## src/rtl/ps2_key_ctrl_if.sv

```systemverilog
// Signal bundle between the PS/2 receiver FIFO / key consumer and ps2_key_ctrl.
// The slave side is the controller; the master side is the FIFO plus key consumer.
interface ps2_key_ctrl_if;
    logic       ready;
    logic [7:0] fifo_data;
    logic       overflow;
    logic       nextdata_n;
    logic [7:0] key_code;
    logic       key_ext;
    logic       key_valid;
    logic       key_pressed;
    logic       key_repeat;
    logic [7:0] key_count;
    logic       err_overflow;

    modport master (
        output ready,
        output fifo_data,
        output overflow,
        input  nextdata_n,
        input  key_code,
        input  key_ext,
        input  key_valid,
        input  key_pressed,
        input  key_repeat,
        input  key_count,
        input  err_overflow
    );

    modport slave (
        input  ready,
        input  fifo_data,
        input  overflow,
        output nextdata_n,
        output key_code,
        output key_ext,
        output key_valid,
        output key_pressed,
        output key_repeat,
        output key_count,
        output err_overflow
    );
endinterface

```

## src/rtl/ps2_key_ctrl.sv

```systemverilog
// Pops set-2 scancodes from the PS/2 FIFO, resolves E0/F0 prefixes and tracks one held key.
// Emits press/repeat pulses, a wrapping press counter and a sticky overflow flag.
module ps2_key_ctrl #(
    parameter int TIMEOUT_CYC = 1_000_000,
    parameter int TW          = 20
) (
    input logic           clk,
    input logic           clrn,
    ps2_key_ctrl_if.slave bus
);

    typedef enum logic [1:0] {
        IDLE   = 2'd0,
        POP    = 2'd1,
        SETTLE = 2'd2
    } state_t;

    localparam logic [7:0]    CODE_EXT   = 8'hE0;
    localparam logic [7:0]    CODE_BRK   = 8'hF0;
    localparam logic [TW-1:0] TMO_LIMIT  = TW'(TIMEOUT_CYC);

    state_t        state_q, state_d;
    logic [7:0]    rx_byte_q, rx_byte_d;
    logic          brk_pend_q, brk_pend_d;
    logic          ext_pend_q, ext_pend_d;
    logic [TW-1:0] tmo_q, tmo_d;
    logic          nextdata_n_q, nextdata_n_d;
    logic [7:0]    key_code_q, key_code_d;
    logic          key_ext_q, key_ext_d;
    logic          key_valid_q, key_valid_d;
    logic          key_pressed_q, key_pressed_d;
    logic          key_repeat_q, key_repeat_d;
    logic [7:0]    key_count_q, key_count_d;
    logic          err_overflow_q, err_overflow_d;

    logic          same_key;

    // A byte names the held key only if the extended flag agrees as well.
    assign same_key = (rx_byte_q == key_code_q) && (ext_pend_q == key_ext_q);

    always_ff @(posedge clk or posedge clrn) begin
        if (clrn) begin
            state_q        <= IDLE;
            rx_byte_q      <= 8'h00;
            brk_pend_q     <= 1'b0;
            ext_pend_q     <= 1'b0;
            tmo_q          <= '0;
            nextdata_n_q   <= 1'b1;
            key_code_q     <= 8'h00;
            key_ext_q      <= 1'b0;
            key_valid_q    <= 1'b0;
            key_pressed_q  <= 1'b0;
            key_repeat_q   <= 1'b0;
            key_count_q    <= 8'h00;
            err_overflow_q <= 1'b0;
        end else begin
            state_q        <= state_d;
            rx_byte_q      <= rx_byte_d;
            brk_pend_q     <= brk_pend_d;
            ext_pend_q     <= ext_pend_d;
            tmo_q          <= tmo_d;
            nextdata_n_q   <= nextdata_n_d;
            key_code_q     <= key_code_d;
            key_ext_q      <= key_ext_d;
            key_valid_q    <= key_valid_d;
            key_pressed_q  <= key_pressed_d;
            key_repeat_q   <= key_repeat_d;
            key_count_q    <= key_count_d;
            err_overflow_q <= err_overflow_d;
        end
    end

    always_comb begin
        state_d        = state_q;
        rx_byte_d      = rx_byte_q;
        brk_pend_d     = brk_pend_q;
        ext_pend_d     = ext_pend_q;
        tmo_d          = tmo_q;
        nextdata_n_d   = 1'b1;
        key_code_d     = key_code_q;
        key_ext_d      = key_ext_q;
        key_valid_d    = key_valid_q;
        key_pressed_d  = 1'b0;
        key_repeat_d   = 1'b0;
        key_count_d    = key_count_q;
        err_overflow_d = err_overflow_q | bus.overflow;

        case (state_q)
            IDLE: begin
                // The strobe is registered, so it drops in the same cycle the FSM enters POP.
                if (bus.ready) begin
                    rx_byte_d    = bus.fifo_data;
                    state_d      = POP;
                    nextdata_n_d = 1'b0;
                end
            end

            POP: begin
                state_d = SETTLE;
                if (rx_byte_q == CODE_EXT) begin
                    ext_pend_d = 1'b1;
                end else if (rx_byte_q == CODE_BRK) begin
                    brk_pend_d = 1'b1;
                end else if (brk_pend_q) begin
                    // Breaks of keys that were replaced or never held are dropped.
                    if (same_key && key_valid_q) begin
                        key_valid_d = 1'b0;
                    end
                    brk_pend_d = 1'b0;
                    ext_pend_d = 1'b0;
                end else begin
                    if (key_valid_q && same_key) begin
                        key_repeat_d = 1'b1;
                    end else begin
                        key_code_d    = rx_byte_q;
                        key_ext_d     = ext_pend_q;
                        key_valid_d   = 1'b1;
                        key_pressed_d = 1'b1;
                        key_count_d   = key_count_q + 8'd1;
                    end
                    brk_pend_d = 1'b0;
                    ext_pend_d = 1'b0;
                end
            end

            SETTLE: begin
                state_d = IDLE;
            end

            default: begin
                state_d = IDLE;
            end
        endcase

        // Decoding only happens in POP, so clearing there gives the decode priority.
        if (state_q == POP) begin
            tmo_d = '0;
        end else if (brk_pend_q || ext_pend_q) begin
            if (tmo_q == TMO_LIMIT) begin
                tmo_d      = '0;
                brk_pend_d = 1'b0;
                ext_pend_d = 1'b0;
            end else begin
                tmo_d = tmo_q + TW'(1);
            end
        end else begin
            tmo_d = '0;
        end
    end

    assign bus.nextdata_n   = nextdata_n_q;
    assign bus.key_code     = key_code_q;
    assign bus.key_ext      = key_ext_q;
    assign bus.key_valid    = key_valid_q;
    assign bus.key_pressed  = key_pressed_q;
    assign bus.key_repeat   = key_repeat_q;
    assign bus.key_count    = key_count_q;
    assign bus.err_overflow = err_overflow_q;

endmodule
```

## src/flat_wrapper.sv

```systemverilog
// flat-port wrapper written by rule: the top's interface ports become plain ports
module ps2_key_ctrl_flat 
#(
    parameter int TIMEOUT_CYC = 1_000_000,
    parameter int TW          = 20
)
  (clk, clrn, bus_ready, bus_fifo_data, bus_overflow, bus_nextdata_n, bus_key_code, bus_key_ext, bus_key_valid, bus_key_pressed, bus_key_repeat, bus_key_count, bus_err_overflow);
  ps2_key_ctrl_if bus_i ();
  input logic clk;
  input logic clrn;
  input wire logic [$bits(bus_i.ready)-1:0] bus_ready;
  input wire logic [$bits(bus_i.fifo_data)-1:0] bus_fifo_data;
  input wire logic [$bits(bus_i.overflow)-1:0] bus_overflow;
  output wire logic [$bits(bus_i.nextdata_n)-1:0] bus_nextdata_n;
  output wire logic [$bits(bus_i.key_code)-1:0] bus_key_code;
  output wire logic [$bits(bus_i.key_ext)-1:0] bus_key_ext;
  output wire logic [$bits(bus_i.key_valid)-1:0] bus_key_valid;
  output wire logic [$bits(bus_i.key_pressed)-1:0] bus_key_pressed;
  output wire logic [$bits(bus_i.key_repeat)-1:0] bus_key_repeat;
  output wire logic [$bits(bus_i.key_count)-1:0] bus_key_count;
  output wire logic [$bits(bus_i.err_overflow)-1:0] bus_err_overflow;
  assign bus_i.ready = bus_ready;
  assign bus_i.fifo_data = bus_fifo_data;
  assign bus_i.overflow = bus_overflow;
  assign bus_nextdata_n = bus_i.nextdata_n;
  assign bus_key_code = bus_i.key_code;
  assign bus_key_ext = bus_i.key_ext;
  assign bus_key_valid = bus_i.key_valid;
  assign bus_key_pressed = bus_i.key_pressed;
  assign bus_key_repeat = bus_i.key_repeat;
  assign bus_key_count = bus_i.key_count;
  assign bus_err_overflow = bus_i.err_overflow;
  ps2_key_ctrl #(.TIMEOUT_CYC(TIMEOUT_CYC), .TW(TW)) u_core (.clk(clk), .clrn(clrn), .bus(bus_i));
endmodule
```

## config.mk

```make
export PLATFORM = asap7
export DESIGN_NAME = ps2_key_ctrl_flat
export DESIGN_NICKNAME = d
export VERILOG_FILES = /design/src/rtl/ps2_key_ctrl_if.sv /design/src/rtl/ps2_key_ctrl.sv /design/src/flat_wrapper.sv
export SDC_FILE = /design/constraint.sdc
export NUM_CORES = 1
export LEC_CHECK = 0
export BUFFER_PORTS_ARGS = -buffer_cell BUFx4_ASAP7_75t_R
export CAP_MARGIN = 20
export CELL_PAD_IN_SITES_DETAIL_PLACEMENT = 1
export CELL_PAD_IN_SITES_GLOBAL_PLACEMENT = 2
export CORE_MARGIN = 1
export CORE_UTILIZATION = 43
export CORNER = TC
export CTS_BUF_LIST = BUFx16f_ASAP7_75t_R
export DETAILED_ROUTE_END_ITERATION = 10
export GPL_ROUTABILITY_DRIVEN = 0
export PLACE_DENSITY = 0.83
export SYNTH_ARGS = -nofsm -noshare
export SYNTH_HDL_FRONTEND = slang
export SYNTH_SLANG_ARGS = --single-unit
```

## constraint.sdc

```tcl
# times in ps, capacitances in fF
create_clock -name clk -period 760 [get_ports clk]
set_input_delay 190 -clock clk [delete_from_list [all_inputs] [get_ports clk]]
set_output_delay 190 -clock clk [all_outputs]
set_load 2 [all_outputs]
```

==> metrics.txt, run 1 <==
worst setup path startpoint=u_core.tmo_q[0]; Detailed Place HPWL=481 um; largest net degree at the start of global routing=36; PnR worst setup slack=381 ps; dpl ws=384 ps; Die Span Y=11.4 um; post-synth top area cell=DFFASRHQNx1; outcome=finished clean; CP max FO=10; worst r2r src=u_core.tmo_q[0]; cell area after synthesis=38.0 um^2; area taken by flip-flops and latches=20.5 um^2; Initial Utilization=0.443; Post-CTS Setup Repair Bufs=0; overflow left after global routing=0; min-delay src=u_core.bus.err_overflow; Yosys cell types=28; Root Buffer=BUFx16f; final hold vios=0; Critical Path Start Type=flip-flop; worst min-delay path class=reg -> reg; Num CTS Buffers=5; clk sinks=54; asr flop ratio synth=1.00; Critical Path Most Common Cell=OR5x1; maximum clock insertion buffer count=2; Hold Crit Endpoint=u_core.bus.err_overflow; Crit Path Category=reg -> reg; IO Pins=34; clock latency on the worst-skew pair=42 ps; commonest register cell after synthesis=DFFASRHQNx1; CP arrival=401 ps; final critical-path share of the clock period=0.498; initial DRC count=48; Final Critical Period=379 ps; Vias/cell=5.94; vias in the first global route=2393; clock transition at the registers of the reported paths=13 ps; Via Count=2399; Seq/Total Area, Yosys=0.539; # DRC=0; top post-synthesis cells by area=DFFASRHQNx1, NAND2x1, OA21x2, INVx1, XNOR2x2; wire length on M2=258 um; setup TNS=0 ps; fmax=2640 MHz; critical path required time=782 ps; drt first pass iters=4; M4 Routed Length=57 um; CTS Hold Bufs=0; RR Endpoint=u_core.tmo_q[19]; Finished Cell Area=47.1 um^2; Core Box Area=85.8 um^2; layout cell share with drive strength beyond 1=0.283; crit path cell chain=OR5x1 -> OR5x1 -> OR4x1 -> OR3x1 -> XNOR2x1 -> AND2x4; H-tree levels=2; Synth top area share=0.539; Routed Antenna Nets=0; top cells by count, synth=DFFASRHQNx1, INVx1, NAND2x1; first-pass GRT wire length=1.10 mm; placed inst area=45.3 um^2; Synth Register Bits=54; fill cell count=583; final-stage net count=347; Critical Path Sink Type=flip-flop; Register-to-Register Setup Slack=381 ps; final wirelength=648 um; number of port buffers=33; count leader, synth=DFFASRHQNx1; worst-margin pin slew=207 ps; CTS tree=built; Site Rows=34; synthesized area per cell=0.154 um^2; max-cap viol count=0; Hold Path Depth=2; WL M3=310 um; final setup vio count=0; layout overhead on the synthesized area=24.1%; Die Span X=11.4 um; post_cts resized=0; RSZ-0062 raised after global routing=false; Routed WL per cell=1.60 um; reported leakage power=32.6 nW; diodes inserted=0; Max stage delay on crit path=80 ps; gate count of the mapped netlist=246; PD cells=6080 nW/um^2; Clock Skew=3.66 ps; R2R depth=6; yosys warns=1; multi-input logic area=15.4 um^2; Slew HR=0.354; Global Route Usage Sum=0.0669; fin. max-slew vios=0; VDD IR max=0.00229 V; Crit-path slowest cell=OR5x1; Die ar.=130 um^2
power breakdown:
| part | total, mW | internal, mW | switching, mW | leakage (nW) |
|---|---|---|---|---|
| Sequential | 0.109 | 0.0910 | 0.0183 | 8.91 |
| Combinational | 0.101 | 0.0540 | 0.0469 | 21.0 |
| Clock | 0.0763 | 0.0464 | 0.0299 | 2.69 |
cell type report:
cell class	instances	area share
tap	68	0.0421
timing repair buffer	34	0.0734
inverter	38	0.0359
multi-input combinational	148	0.327
clock inverter	3	0.00340
sequential	54	0.435
clock buffer	5	0.0340
tie	54	0.0501
sequential cells by signal, summed over array words and instances (netlist names):
| name | count |
|---|---|
| u_core.bus.key_ext | 1 |
| u_core.bus.key_count | 8 |
| u_core.bus.err_overflow | 1 |
| u_core.bus.key_repeat | 1 |
| u_core.bus.key_valid | 1 |
| u_core.tmo_q | 20 |
| u_core.bus.key_pressed | 1 |
| u_core.state_q | 2 |
| u_core.bus.nextdata_n | 1 |
| u_core.ext_pend_q | 1 |
| u_core.rx_byte_q | 8 |
| u_core.brk_pend_q | 1 |
| u_core.bus.key_code | 8 |
critical path, delay by kind of cell, from the launching register on:
kind,cells,cell delay [ps]
and+or+nand+nor,5,263
xor gates and xnor gates,1,16
DFF,1,78
per-stage QoR:
stage / hold WS, ps / instances / power [mW] / utilization
2_1_floorplan: 69.3 / 299 / 0.183 / -
3_3_place_gp: 71.7 / 396 / 0.211 / 0.529
3_5_place_dp: 72.5 / 396 / 0.212 / 0.529
4_1_cts: 72.6 / 404 / 0.289 / 0.549
5_1_grt: 74.4 / 404 / 0.298 / 0.549
6_report: 71.9 / 404 / 0.286 / 0.549
kinds of logic after synthesis:
logic type / synth area share
DFF: 0.539
and+or+nand+nor: 0.243
other: 0.00115
AOI/OAI and AO/OA: 0.0983
xor gates and xnor gates: 0.0638
buffers and inverters: 0.0542
routing by layer:
metal	share of wire	GRT usage	up-vias
M1	-	-	924
M2	0.40	0.155	1355
M3	0.48	0.131	99
M4	0.088	0.0233	21
M5	0.032	0.0192	0
M6	0	0	0
M7	0	0	-
cells in the final DEF, fill, tap and decap left out, drive strengths merged, types with 10 or more instances in the layout:
cell / n
TIEHI: 54
DFFASRHQN: 54
INV: 41
AND3: 15
XNOR2: 10
OA21: 18
BUF: 39
OR2: 13
NAND2: 29
OR3: 13
how the worst max path moves through the flow:
stage	endpoint	slack, ps	cells past startpoint
6_report	u_core.tmo_q[19]	381	6
5_1_grt	u_core.tmo_q[19]	367	6
4_1_cts	u_core.tmo_q[19]	381	6
3_5_place_dp	u_core.tmo_q[19]	384	6
3_3_place_gp	u_core.tmo_q[19]	389	6
2_1_floorplan	u_core.bus.nextdata_n	363	1
Power figures use the tool's default switching activity.
==> run 2, diff against run 1 <==
Settings changed: CORE_UTILIZATION 43 to 36, PLACE_DENSITY 0.83 to 0.75.
Clock period 760 ps to 330 ps, I/O delays scaled along.
==> run 2 against run 1 <==
Against the previous run:
- worst setup slack got worse by 380 ps
- register-to-register slack got worse by 380 ps
- via count rose by 1.9%
- global-route usage fell by 0.81 points
- clock skew fell by 0.27 ps
- flip-flop and latch count did not move
- largest cell class unchanged
- largest power group is now combinational cells
==> metrics.txt, run 2 (synthesized netlist as in run 1, its figures left out) <==
Die Span Y=12.3 um (was 11.4 um); fin. max-slew vios=0 (unchanged); Largest Register=u_core.tmo_q (unchanged); worst-margin pin slew=118 ps (was 207 ps); Global Route Usage Sum=0.0589 (was 0.0669); CP max FO=5 (was 10); CP arrival=349 ps (was 401 ps); Die ar.=150 um^2 (was 130 um^2); Detailed Place HPWL=518 um (was 481 um); largest net degree at the start of global routing=26 (was 36); critical path required time=354 ps (was 782 ps); Non-Filler Instances=427 (was 404); clock latency on the worst-skew pair=42 ps (about the same); vias in the first global route=2419 (was 2393); Root Buffer=BUFx16f (unchanged); clock transition at the registers of the reported paths=12 ps (was 13 ps); cell family with most CP delay=simple AND/OR/NAND/NOR gates (unchanged); fmax=3080 MHz (was 2640 MHz); first-pass GRT wire length=1.15 mm (was 1.10 mm); initial DRC count=27 (was 48); final wirelength=685 um (was 648 um); overflow left after global routing=0 (unchanged); Core Box Area=102 um^2 (was 85.8 um^2); reported leakage power=35.3 nW (was 32.6 nW); final hold vios=0 (unchanged); post_cts resized=0 (unchanged); VDD IR max=0.00524 V (was 0.00229 V); worst min-delay path class=reg -> reg (unchanged); Critical Path Start Type=flip-flop (unchanged); placed cell count=419 (was 396); Final Critical Period=325 ps (was 379 ps); Clock Skew=3.39 ps (was 3.66 ps); final critical-path share of the clock period=0.985 (was 0.498); Buffers & Inverters on Critical Path=1 (was 0); layout cell share with drive strength beyond 1=0.317 (was 0.283); Critical Path Sink Type=flip-flop (unchanged); Vias/cell=5.73 (was 5.94); Finished Cell Area=48.8 um^2 (was 47.1 um^2); Num CTS Buffers=5 (unchanged); CTS Hold Bufs=0 (unchanged); placed inst area=47.0 um^2 (was 45.3 um^2); IO Pins=34 (unchanged); Die Span X=12.3 um (was 11.4 um); H-tree levels=2 (unchanged); Routed Antenna Nets=0 (unchanged); Via Count=2445 (was 2399); # DRC=0 (unchanged); CTS tree=built (unchanged); Crit-path slowest cell=OR5x1 (unchanged); WL M3=319 um (was 310 um); RSZ-0062 raised after global routing=false (unchanged); max reg flops=20 (unchanged); Slew HR=0.631 (was 0.354); layout overhead on the synthesized area=28.5% (was 24.1%); drt first pass iters=2 (was 4); crit path cell chain=OR5x1 -> OR5x1 -> OR4x1 -> BUFx3 -> XOR2x2 -> AND2x2 (was OR5x1 -> OR5x1 -> OR4x1 -> OR3x1 -> XNOR2x1 -> AND2x4); outcome=finished clean (unchanged); final setup vio count=0 (unchanged); number of port buffers=33 (unchanged); Max stage delay on crit path=65 ps (was 80 ps); Critical Path Most Common Cell=OR5x1 (unchanged); M4 Routed Length=44 um (was 57 um); final-stage net count=364 (was 347); Routed WL per cell=1.60 um (about the same); Post-CTS Setup Repair Bufs=0 (unchanged); maximum clock insertion buffer count=2 (unchanged); commonest non-fill, non-tap cells in the layout=DFFASRHQNx1, TIEHIx1, INVx1, BUFx4, NAND2x1 (unchanged); max-cap viol count=0 (unchanged); clk sinks=54 (unchanged); PD cells=13900 nW/um^2 (was 6080 nW/um^2); Initial Utilization=0.372 (was 0.443); wire length on M2=302 um (was 258 um); Site Rows=37 (was 34); diodes inserted=0 (unchanged); Crit Path Category=reg -> reg (unchanged)
-- run 2: cell types whose count changed in the layout (fill, tap and decap cells not counted), sizes merged --
cell,delta
BUF,+17
-- run 2: stage by stage --
stage / setup TNS, ps / setup slack, ps / total power, mW / hold WS (ps) / util
after CTS: 0 / 6.86 / 0.684 / 70.5 / 0.478
after global placement: 0 / 10.9 / 0.504 / 71.2 / 0.461
after floorplan: -20.0 / -19.3 / 0.422 / 69.3 / -
after detailed placement: 0 / 8.94 / 0.505 / 72.1 / 0.461
after global routing: 0 / 0.821 / 0.704 / 70.0 / 0.478
final: 0 / 4.82 / 0.677 / 71.1 / 0.478
-- run 2: path summary, 6_finish.rpt --
path                                    startpoint                       to  slack (ps)  depth (start not counted)
max                                u_core.tmo_q[3]         u_core.tmo_q[17]           5                          6
min                        u_core.bus.err_overflow  u_core.bus.err_overflow          71                          2
max reg2reg                        u_core.tmo_q[3]         u_core.tmo_q[17]           5                          6
min reg2reg                u_core.bus.err_overflow  u_core.bus.err_overflow          71                          2
max in group asynchronous                     clrn        u_core.state_q[0]         175                          3
min in group asynchronous                     clrn  u_core.bus.key_count[7]          72                          2
-- run 2: layout make-up --
type | instances | area, um^2
clock buffer | 5 | 1.60
clock inverter | 3 | 0.160
fill | 669 | 53.2
inverter | 38 | 1.71
multi-input combinational | 148 | 15.4
sequential | 54 | 20.5
tap | 74 | 2.16
tie | 54 | 2.36
timing repair buffer | 51 | 4.94
-- run 2: routing by layer --
| layer | vias to the layer above | share of wire | global-route usage |
|---|---|---|---|
| M4 | 22 | 0.064 | 0.0175 |
| M5 | 0 | 0.026 | 0.0192 |
| M2 | 1376 | 0.44 | 0.141 |
| M1 | 958 | - | - |
| M7 | - | 0 | 0 |
| M6 | 0 | 0 | 0 |
| M3 | 89 | 0.47 | 0.112 |
-- run 2: power by group --
part           leakage, nW  internal, mW  total [mW]  switching (mW)
Sequential            8.91         0.210       0.244          0.0349
Combinational         23.8         0.138       0.255           0.118
Clock                 2.69         0.107       0.177          0.0704
Total                 35.3         0.454       0.677           0.223
-- run 2: tightest hold or removal path, cell delays in order (launching register included) --
cell and delay [ps]:
DFFASRHQNx1 51, INVx1 10, OR2x2 23
==> run 3, diff against run 2 <==
Clock period 330 ps to 275 ps, I/O delays scaled along.
==> run 3 against run 2 <==
Against the previous run:
- the run now ends with negative setup slack unresolved
- clock power up 20%
- design area increased by 11%
- register-to-register slack worse by 30 ps
- critical path type unchanged
- largest cell class unchanged
- largest power group unchanged
==> metrics.txt, run 3 (synthesized netlist as in run 1, its figures left out) <==
outcome=finished with violations (was finished clean); violated checks=negative setup slack; layout cell share with drive strength beyond 1=0.413 (was 0.317); final wirelength=771 um (was 685 um); max reg flops=20 (unchanged); worst r2r src=u_core.tmo_q[3] (unchanged); clk sinks=54 (unchanged); Critical Path Stages=6 (unchanged); Via Count=2691 (was 2445); Routed Antenna Nets=0 (unchanged); Num CTS Buffers=5 (unchanged); reported leakage power=45.0 nW (was 35.3 nW); worst setup path startpoint=u_core.tmo_q[3] (unchanged); commonest non-fill, non-tap cells in the layout=BUFx3, DFFASRHQNx1, TIEHIx1, INVx1, BUFx4 (was DFFASRHQNx1, TIEHIx1, INVx1, BUFx4, NAND2x1); WL M3=370 um (was 319 um); Final Critical Period=300 ps (was 325 ps); dpl ws=-25.1 ps (was 8.94 ps); Die Span X=12.3 um (unchanged); CP max FO=3 (was 5); Die Span Y=12.3 um (unchanged); Critical Path Most Common Cell=OR5x1 (unchanged); clock transition at the registers of the reported paths=12 ps (about the same); cell family with most CP delay=simple AND/OR/NAND/NOR gates (unchanged); H-tree levels=2 (unchanged); Register-to-Register Setup Slack=-25 ps (was 5 ps); worst-margin pin slew=101 ps (was 118 ps); maximum clock insertion buffer count=2 (unchanged); RR Endpoint=u_core.tmo_q[17] (unchanged); CTS tree=built (unchanged); initial DRC count=34 (was 27); Crit-path slowest cell=DFFASRHQNx1 (was OR5x1); Core Box Area=102 um^2 (unchanged); Root Buffer=BUFx16f (unchanged); diodes inserted=0 (unchanged); M4 Routed Length=44 um (unchanged); max-cap viol count=0 (unchanged); worst setup path end=u_core.tmo_q[17] (unchanged); RSZ-0062 raised after global routing=true (was false); PD cells=16400 nW/um^2 (was 13900 nW/um^2); PnR worst setup slack=-25.3 ps (was 4.82 ps); final critical-path share of the clock period=1.09 (was 0.985); IO Pins=34 (unchanged); Site Rows=37 (unchanged); vias in the first global route=2730 (was 2419); Global Route Usage Sum=0.0666 (was 0.0589); clock latency on the worst-skew pair=41 ps (was 42 ps); wire length on M2=329 um (was 302 um); fin. max-slew vios=0 (unchanged); Critical Path Start Type=flip-flop (unchanged); Detailed Place HPWL=565 um (was 518 um); R2R depth=6 (unchanged); final hold vios=0 (unchanged); final-stage net count=418 (was 364); Vias/cell=5.59 (was 5.73); Buffers & Inverters on Critical Path=1 (unchanged); overflow left after global routing=0 (unchanged); number of port buffers=33 (unchanged); crit path cell chain=OR5x1 -> OR5x1 -> OR4x1 -> BUFx3 -> XOR2x2 -> AND2x2 (unchanged); worst min-delay path class=in -> async (was reg -> reg); critical path required time=298 ps (was 354 ps); layout overhead on the synthesized area=42.3% (was 28.5%); # DRC=0 (unchanged); largest net degree at the start of global routing=25 (was 26); commonest non-fill, non-tap cell in the layout=BUFx3; Max stage delay on crit path=60 ps (was 65 ps); Initial Utilization=0.372 (unchanged); first-pass GRT wire length=1.28 mm (was 1.15 mm); final setup vio count=25 (was 0); setup TNS=-248 ps (was 0 ps); Largest Register=u_core.tmo_q (unchanged); Crit Path Category=reg -> reg (unchanged); Critical Path Sink Type=flip-flop (unchanged); VDD IR max=0.00713 V (was 0.00524 V); drt first pass iters=3 (was 2); CTS Hold Bufs=0 (unchanged); Die ar.=150 um^2 (unchanged); Clock Skew=2.64 ps (was 3.39 ps); CP arrival=323 ps (was 349 ps); Slew HR=0.683 (was 0.631); fmax=3330 MHz (was 3080 MHz); Routed WL per cell=1.60 um (about the same)
run 3: cell types whose count changed in the layout (fill, tap and decap cells not counted):
cell,before,now
NAND2x2,0,2
INVx2,3,4
INVx3,1,0
NAND2x1,29,27
INVx5,0,2
BUFx6f,0,6
INVx4,0,1
BUFx3,18,63
run 3: how the worst min path moves through the flow:
stage                                    endpoint                    start  cells past startpoint
after floorplan                 u_core.brk_pend_q        u_core.brk_pend_q                      1
after global placement    u_core.bus.err_overflow  u_core.bus.err_overflow                      2
after detailed placement  u_core.bus.err_overflow  u_core.bus.err_overflow                      2
after CTS                     u_core.rx_byte_q[1]         bus_fifo_data[1]                      2
after global routing          u_core.rx_byte_q[4]         bus_fifo_data[4]                      2
final                             u_core.tmo_q[9]                     clrn                      2
run 3: through the flow:
| step | utilization | power [mW] | hold WS (ps) | instances | instance area [um^2] |
|---|---|---|---|---|---|
| 6_report | 0.530 | 0.884 | 55.6 | 481 | 54.0 |
| 2_1_floorplan | - | 0.508 | 69.3 | 299 | 40.4 |
| 4_1_cts | 0.525 | 0.883 | 57.4 | 477 | 53.5 |
| 3_3_place_gp | 0.495 | 0.652 | 71.2 | 456 | 50.4 |
| 3_5_place_dp | 0.495 | 0.655 | 73.0 | 456 | 50.4 |
| 5_1_grt | 0.530 | 0.916 | 56.7 | 481 | 54.0 |
run 3: metal layers:
layer,GRT usage,share of wire,vias to the layer above
M5,0.0201,0.035,0
M6,0,0,0
M4,0.0197,0.057,27
M1,-,-,1067
M3,0.134,0.48,88
M2,0.152,0.43,1509
M7,0,0,-
run 3: final cells by class:
type	count	area, um^2
Clock buffer	5	1.60
Clock inverter	3	0.160
Fill cell	735	48.0
Inverter	38	1.74
Multi-Input combinational cell	148	15.5
Sequential cell	54	20.5
Tap cell	74	2.16
Tie cell	54	2.36
Timing Repair Buffer	102	9.75
Timing Repair inverter	3	0.248
run 3: where the power goes:
group | leakage, nW | switching [mW] | internal (mW)
sequential | 8.91 | 0.0368 | 0.251
combinational | 33.4 | 0.165 | 0.218
clock | 2.69 | 0.0841 | 0.128
total | 45.0 | 0.286 | 0.597
run 3: what timing repair did:
| action | 4_1_cts | 5_1_grt |
|---|---|---|
| setup buffers | 10 | 6 |
| pin swaps | 17 | 17 |
| endpoints found under the setup margin | 25 | 30 |
| gates cloned | 3 | 0 |
| resized for setup | 10 | 4 |
